### config.mk
export PLATFORM = ihp-sg13g2
export DESIGN_NAME = sram_arbiter
export DESIGN_NICKNAME = d
export VERILOG_FILES = /design/src/rtl/sram_arbiter.sv
export SDC_FILE = /design/constraint.sdc
export NUM_CORES = 1
export LEC_CHECK = 0
export CORE_MARGIN = 24
export CORE_UTILIZATION = 45
export DETAILED_ROUTE_END_ITERATION = 8
export DONT_BUFFER_PORTS = 1
export PLACE_DENSITY = 0.62
export SLEW_MARGIN = 5
export SYNTH_ARGS = -nofsm -noshare
export SYNTH_HDL_FRONTEND = slang
export SYNTH_SLANG_ARGS = --single-unit
### constraint.sdc
create_clock -name clk -period 2.17 [get_ports clk]
set_clock_uncertainty 0.05 [all_clocks]
set_input_delay 0.1085 -clock clk [delete_from_list [all_inputs] [get_ports clk]]
set_output_delay 0.1085 -clock clk [all_outputs]
set_load 0.01 [all_outputs]
### src/rtl/sram_arbiter.sv
// rtl/sram_arbiter.sv - two-requester round-robin SRAM arbiter with ordered read return and parity check
module sram_arbiter #(
    parameter int MEM_WIDTH    = 16,
    parameter int ADDR_SIZE    = 10,
    parameter int RD_LAT       = 2,
    parameter int PARITY_CHECK = 1
) (
    input  logic                 clk,
    input  logic                 rst,
    input  logic                 a_req,
    input  logic                 a_we,
    input  logic [ADDR_SIZE-1:0] a_addr,
    input  logic [MEM_WIDTH-1:0] a_wdata,
    output logic                 a_gnt,
    output logic                 a_rvalid,
    output logic [MEM_WIDTH-1:0] a_rdata,
    input  logic                 b_req,
    input  logic                 b_we,
    input  logic [ADDR_SIZE-1:0] b_addr,
    input  logic [MEM_WIDTH-1:0] b_wdata,
    output logic                 b_gnt,
    output logic                 b_rvalid,
    output logic [MEM_WIDTH-1:0] b_rdata,
    output logic [MEM_WIDTH-1:0] sram_din,
    output logic [ADDR_SIZE-1:0] sram_addr,
    output logic                 sram_wr_en,
    output logic                 sram_rd_en,
    output logic                 sram_blk_select,
    output logic                 sram_addr_en,
    output logic                 sram_dout_en,
    input  logic [MEM_WIDTH-1:0] sram_dout,
    input  logic                 sram_parity,
    output logic                 parity_err,
    output logic [7:0]           err_cnt
);

    logic                 r_prio;
    logic                 r_blk, r_wr, r_rd, r_en;
    logic [ADDR_SIZE-1:0] r_addr;
    logic [MEM_WIDTH-1:0] r_din;
    logic [RD_LAT:0]      r_vld;
    logic [RD_LAT:0]      r_own;
    logic [MEM_WIDTH-1:0] r_a_rdata, r_b_rdata;
    logic [7:0]           r_err_cnt;

    logic                 w_a_gnt, w_b_gnt, w_any_gnt, w_we, w_rd_gnt;
    logic [ADDR_SIZE-1:0] w_addr;
    logic [MEM_WIDTH-1:0] w_wdata;
    logic                 w_hit, w_a_hit, w_b_hit, w_par_err;

    // r_prio = 1 means B wins a tie
    always_comb begin
        w_a_gnt   = ~rst & a_req & (~b_req | ~r_prio);
        w_b_gnt   = ~rst & b_req & (~a_req | r_prio);
        w_any_gnt = w_a_gnt | w_b_gnt;
        w_we      = w_a_gnt ? a_we    : b_we;
        w_addr    = w_a_gnt ? a_addr  : b_addr;
        w_wdata   = w_a_gnt ? a_wdata : b_wdata;
        w_rd_gnt  = w_any_gnt & ~w_we;
    end

    always_ff @(posedge clk) begin
        if (rst) begin
            r_prio <= 1'b0;
            r_blk  <= 1'b0;
            r_wr   <= 1'b0;
            r_rd   <= 1'b0;
            r_en   <= 1'b0;
            r_addr <= '0;
            r_din  <= '0;
        end else begin
            if (w_a_gnt)
                r_prio <= 1'b1;
            else if (w_b_gnt)
                r_prio <= 1'b0;
            r_blk <= w_any_gnt;
            r_wr  <= w_any_gnt & w_we;
            r_rd  <= w_rd_gnt;
            r_en  <= 1'b1;
            if (w_any_gnt)
                r_addr <= w_addr;
            if (w_any_gnt && w_we)
                r_din <= w_wdata;
        end
    end

    // Owner tag (1 = B) travels with each read so returns are steered in grant order
    always_ff @(posedge clk) begin
        if (rst) begin
            r_vld <= '0;
            r_own <= '0;
        end else begin
            r_vld <= {r_vld[RD_LAT-1:0], w_rd_gnt};
            r_own <= {r_own[RD_LAT-1:0], w_b_gnt};
        end
    end

    always_comb begin
        w_hit     = r_vld[RD_LAT];
        w_a_hit   = w_hit & ~r_own[RD_LAT];
        w_b_hit   = w_hit & r_own[RD_LAT];
        w_par_err = (PARITY_CHECK != 0) & w_hit & ((^sram_dout) != sram_parity);
    end

    always_ff @(posedge clk) begin
        if (rst) begin
            r_a_rdata <= '0;
            r_b_rdata <= '0;
            r_err_cnt <= 8'd0;
        end else begin
            r_a_rdata <= a_rdata;
            r_b_rdata <= b_rdata;
            if (w_par_err && r_err_cnt != 8'hFF)
                r_err_cnt <= r_err_cnt + 8'd1;
        end
    end

    assign a_gnt           = w_a_gnt;
    assign b_gnt           = w_b_gnt;
    assign a_rvalid        = w_a_hit;
    assign b_rvalid        = w_b_hit;
    assign a_rdata         = w_a_hit ? sram_dout : r_a_rdata;
    assign b_rdata         = w_b_hit ? sram_dout : r_b_rdata;
    assign sram_din        = r_din;
    assign sram_addr       = r_addr;
    assign sram_wr_en      = r_wr;
    assign sram_rd_en      = r_rd;
    assign sram_blk_select = r_blk;
    assign sram_addr_en    = r_en;
    assign sram_dout_en    = r_en;
    assign parity_err      = w_par_err;
    assign err_cnt         = r_err_cnt;

endmodule

==> out/results.ini, run 1 <==
[synthesis]
synth_xor_xnor_area_share=0.0352
ys_warn_count=1
syn_avg_cell_area_um2=18.6
synth_simple_gate_area_share=0.201
synth_comb_area_leader=simple AND/OR/NAND/NOR gates
synth_cell_types=24
ys_seq_area_frac=0.564
synth_top_area_share=0.564
mappedNetlistArea_um2=6600
synth_area_leaders=dfrbpq_1, mux2_1, and2_1
synth-compound-area-share=0.0448
muxShareOfSynthArea=0.119
postSynthCellCount=354
yosysTopAreaCell=dfrbpq_1
synth_seq_cells=76

[sta]
drv_slew=0
setup_ws_ns=0.159
fmax_ghz=0.497
drv_fanout=1
setup_viol=0
grt_setup_unrepaired=false
holdWs_ns=0.00341
slew_headroom=0.894
fin_setup_tns_ns=0
worst_slew_pin_slew_ns=0.266
period_share=0.927
min_period_ns=2.01
hold_viol_final=0

[placed_design]
placedInstanceArea_um2=7110
place_congestion=0.575
dp_cells=428
dp_slack_ns=0.457
dp_hpwl_um=11300
io_buffers=0

[route]
finalWirelength_um=14600
dr.pass1.iters=4
avgViaCountPerCell=5.31
vias=2690
wl_per_cell_um=28.9
post-route-drc-count=0
ant_nets=0
drtIter0Drc=104

[final_layout]
final_area_um2=8460
final_cell_mix=dfrbpq_1, tiehi, dlygate4sd3_1, mux2_1, nand2_1
diodes=0
utilization=0.597
fillers=746
multiInputGateArea_um2=2640
area_growth_pct=28.2
layout.cells.non_filler=507
regArea_um2=3720
final_layout_size_suffix_gt1_frac=0.0454
final_nets=580

[clock_tree]
clk_pin_slew_ns=0.03
htreeDepth=4
insertion_delay_ns=0.33
numCtsBuffers=17
clkSinkCount=76
cts_tree=done
root_buffer=buf_4
max-clock-path-buffers=2

[power_and_ir_drop]
p_total_mw=3.18
ir_drop_mv=11.7
leakage_nw=407
p_per_area_nw_per_um2=376

[global_route]
grt_pass1_vias=2870
gr-total-overflow=0
grtUsageTotal=0.0694
grt_pass1_wl_um=21600
antenna_found_initial=0
grt_max_degree=37

[die]
row_count=31
core-area_um2=14200
initial_utilization=0.465
die_area_um2=28600
die_h_um=169
die_width_um=169
io-pin-count=151
n_tap_cell=0

[hold_path]
min_to=r_a_rdata[4]
min_delay_path_depth=2
hp-start=sram_dout[4]
hold_path_class=in -> reg

[critical_path]
cp_slowest_cell=dlygate4sd3_1
path_common_cell=dlygate4sd3_1
path_max_fanout=36
rr_startpoint=r_prio
reg2reg_slack_ns=0.28
crit_arrival_ns=2.17
worst_setup_path_start_kind=input port
rr_worst_depth=12
criticalPathCategory=in -> reg
endpoint_kind=register
reg2reg_to=sram_din[12]
path_cells=inv_2, dlygate4sd3_1, o21ai_1, dlygate4sd3_1, inv_1, and2_1, buf_1, buf_1, nand3_1, o21ai_1, nor2_1, dlygate4sd3_1
worstPathRequired_ns=2.33
crit_path_max_incr_delay_ns=0.43

[run_status]
outcome=complete, but fails checks
violations=fanout limit

[run]
cap_violations=0

==> worst max-delay path: cells and delay by family <==
| family | cells | cell delay (ns) |
|---|---|---|
| and+or+nand+nor | 3 | 0.33 |
| buffers and inverters | 7 | 1.60 |
| AOI/OAI and AO/OA | 2 | 0.13 |
==> synthesized netlist by cell type <==
cell type  number
a21oi_1         8
a221oi_1        1
a22oi_1         5
and2_1         39
and3_1          5
and4_1          2
buf_1          17
buf_2           4
buf_4           2
dfrbpq_1       76
inv_1           5
inv_2           2
mux2_1         41
mux2_2          2
nand2_1        40
nand2b_1        3
nand3_1        20
nand4_1         1
nor2_1         32
nor2b_1         9
nor3_1          6
o21ai_1        17
tiehi           1
xnor2_1        16
==> sequential cells by signal, summed over array words and instances (netlist names) <==
register         flops
sram_blk_select      1
sram_addr_en         1
sram_din            16
err_cnt              8
r_b_rdata           16
r_own                3
sram_addr           10
r_prio               1
r_vld                3
r_a_rdata           16
sram_wr_en           1
==> worst max path at each step <==
| stage | from | endpoint | slack [ns] | cells past startpoint |
|---|---|---|---|---|
| floorplan | sram_dout[10] | err_cnt[2] | 0.88 | 7 |
| global placement | rst | sram_din[3] | 0.56 | 10 |
| detailed placement | rst | sram_din[4] | 0.46 | 10 |
| CTS | rst | sram_din[4] | 0.09 | 12 |
| global route | rst | sram_din[13] | 0.004 | 12 |
| finish | rst | sram_din[12] | 0.16 | 12 |
==> what timing repair did <==
item | 4_1_cts | 5_1_grt
endpoints found under the setup margin | 0 | 8
setup buffers | 0 | 2
hold buffers | 52 | 3
gates resized for setup | 0 | 1
hold endpoints to repair | 64 | 3
==> where the power goes <==
part / internal (mW) / total [mW] / switching [mW]
Clock: 0.560 / 0.926 / 0.366
Combinational: 0.135 / 0.267 / 0.132
Sequential: 1.96 / 1.99 / 0.0334
==> kinds of logic (layout without fill, tap and decap cells) <==
group | count (synthesis) | after routing
muxes | 43 | 43
and+or+nand+nor | 157 | 157
DFF | 76 | 76
buffers and inverters | 30 | 108
other | 1 | 76
xor gates and xnor gates | 16 | 16
AOI/OAI and AO/OA | 31 | 31
==> cell type report <==
class | count | area share
clock buffer | 17 | 0.0464
multi-input combinational | 247 | 0.312
tie | 76 | 0.0652
timing repair buffer | 80 | 0.129
clock inverter | 4 | 0.00258
inverter | 7 | 0.00494
sequential | 76 | 0.440
==> layer usage <==
metal | global-route usage | vias to the layer above | routed length, um
Metal4 | 0 | 0 | 83
Metal5 | 0 | - | 0
Metal3 | 0.116 | 30 | 7040
Metal2 | 0.167 | 1195 | 7510
Metal1 | - | 1465 | -
Note: power is estimated with default switching activity, not from simulation.
==> run 2, diff against run 1 <==
CTS_BUF_LIST = sg13g2_buf_16   (was default)
PLACE_DENSITY = default   (was 0.62)
RECOVER_POWER = 25   (was default)
==> out/results.ini, run 2 (synthesis results as in run 1) <==
[run_status]
outcome=complete, but fails checks  ; unchanged
violations=fanout limit  ; unchanged

[die]
die_area_um2=28600  ; unchanged
core-area_um2=14200  ; unchanged
initial_utilization=0.465  ; unchanged
die_h_um=169  ; unchanged
n_tap_cell=0  ; unchanged
io-pin-count=151  ; unchanged
die_width_um=169  ; unchanged
row_count=31  ; unchanged

[final_layout]
final_layout_size_suffix_gt1_frac=0.0468  ; was 0.0454
final_area_um2=8200  ; was 8460 um^2
final_nets=543  ; was 580
fillers=755  ; was 746
diodes=0  ; unchanged
final_cell_mix=dfrbpq_1, tiehi, mux2_1, nand2_1, and2_1  ; was dfrbpq_1, tiehi, dlygate4sd3_1, mux2_1, nand2_1
area_growth_pct=24.2  ; was 28.2%

[critical_path]
path_max_fanout=11  ; was 36
path_buf_inv=7  ; unchanged
cp_top_family=buffers and inverters  ; unchanged
cp_slowest_cell=dlygate4sd3_1  ; unchanged
criticalPathCategory=in -> reg  ; unchanged
path_common_cell=buf_1  ; was dlygate4sd3_1
worst_setup_path_start_kind=input port  ; unchanged
endpoint_kind=register  ; unchanged
crit_arrival_ns=1.90  ; was 2.17 ns
worstPathRequired_ns=2.21  ; was 2.33 ns
crit_path_max_incr_delay_ns=0.36  ; was 0.43 ns
path_cells=dlygate4sd3_1, buf_1, buf_1, inv_2, nand3_1, inv_2, mux2_1, and2_1, buf_2, buf_1, nand3_1, o21ai_1, nor2_1  ; was inv_2, dlygate4sd3_1, o21ai_1, dlygate4sd3_1, inv_1, and2_1, buf_1, buf_1, nand3_1, o21ai_1, nor2_1, dlygate4sd3_1

[clock_tree]
root_buffer=buf_16  ; was buf_4
clk_pin_slew_ns=0.02  ; was 0.03 ns
clkSinkCount=76  ; unchanged
cts_tree=done  ; unchanged
numCtsBuffers=17  ; unchanged
htreeDepth=4  ; unchanged
insertion_delay_ns=0.21  ; was 0.33 ns
max-clock-path-buffers=2  ; unchanged

[global_route]
grt_max_degree=36  ; was 37
gr-total-overflow=0  ; unchanged
antenna_found_initial=0  ; unchanged
grtUsageTotal=0.0673  ; was 0.0694
grt_pass1_vias=2714  ; was 2870
grt_pass1_wl_um=20700  ; was 21600 um

[power_and_ir_drop]
pwr-share-clk=0.418  ; was 0.291
ir_drop_mv=5.42  ; was 11.7 mV
p_per_area_nw_per_um2=463  ; was 376 nW/um^2
p_sw_mw=0.612  ; was 0.531 mW
p_int_mw=3.18  ; was 2.65 mW
sequentialPowerShare=0.525  ; was 0.625
p_total_mw=3.80  ; was 3.18 mW
leakage_nw=423  ; was 407 nW
pwr-share-comb=0.057  ; was 0.084
swShare=0.161  ; was 0.167

[sta]
worst_slew_pin_slew_ns=0.419  ; was 0.266 ns
fin_setup_tns_ns=0  ; unchanged
fmax_ghz=0.539  ; was 0.497 GHz
period_share=0.855  ; was 0.927
drv_fanout=1  ; unchanged
min_period_ns=1.85  ; was 2.01 ns
slew_headroom=0.833  ; was 0.894
grt_setup_unrepaired=false  ; unchanged
drv_slew=0  ; unchanged
setup_viol=0  ; unchanged
hold_viol_final=0  ; unchanged

[route]
vias=2565  ; was 2690
dr.pass1.iters=4  ; unchanged
avgViaCountPerCell=5.46  ; was 5.31
finalWirelength_um=14200  ; was 14600 um
post-route-drc-count=0  ; unchanged
drtIter0Drc=107  ; was 104
wl_per_cell_um=30.2  ; was 28.9 um
ant_nets=0  ; unchanged

[placed_design]
placedInstanceArea_um2=7110  ; about the same
dp_hpwl_um=11100  ; was 11300 um
place_congestion=0.561  ; was 0.575
io_buffers=0  ; unchanged

[run]
cap_violations=0  ; unchanged

[hold_path]
hold_path_class=in -> reg  ; unchanged

==> run 2: final timing paths <==
kind / from / endpoint / slack, ns / depth (start not counted)
min: rst / err_cnt[1] / 0.009 / 2
max reg2reg: r_prio / sram_din[13] / 0.75 / 10
max: rst / sram_din[13] / 0.32 / 13
min reg2reg: r_vld[1] / r_vld[2] / 0.21 / 1
==> run 2: layout make-up <==
class	count	area, um^2	area share
tie	76	552	0.0673
sequential	76	3720	0.454
timing repair buffer	43	450	0.0549
inverter	7	41.7	0.00509
clock inverter	4	21.8	0.00266
multi-input combinational	247	2640	0.322
clock buffer	17	771	0.0941
==> run 2: stage by stage <==
stage | hold WS [ns] | worst slack (ns) | instances | util
6_report | 0.00860 | 0.315 | 470 | 0.578
5_1_grt | 0.00127 | 0.151 | 470 | 0.578
3_5_place_dp | 0.135 | 0.709 | 428 | 0.502
2_1_floorplan | 0.164 | 0.882 | 429 | -
3_3_place_gp | 0.134 | 0.759 | 428 | 0.502
4_1_cts | 0.000462 | 0.0590 | 462 | 0.573
==> run 2: power groups by stage <==
stage          registers (mW)  clock network (mW)  logic [mW]
6_report                 1.99                1.59       0.217
5_1_grt                  2.00                1.67       0.247
4_1_cts                  1.99                1.61       0.212
3_5_place_dp             2.01                   0       0.189
2_1_floorplan            1.99                   0       0.156
3_3_place_gp             2.01                   0       0.186
==> run 2: routing by layer <==
layer   wire, um  global-route usage
Metal5         0                   0
Metal4       150            0.000471
Metal3      6540               0.110
Metal2      7520               0.164
==> run 2: what timing repair did <==
action	CTS	global route
hold endpoints to repair	35	2
resized for setup	0	0
hold buffers	13	2
setup buffers	0	0
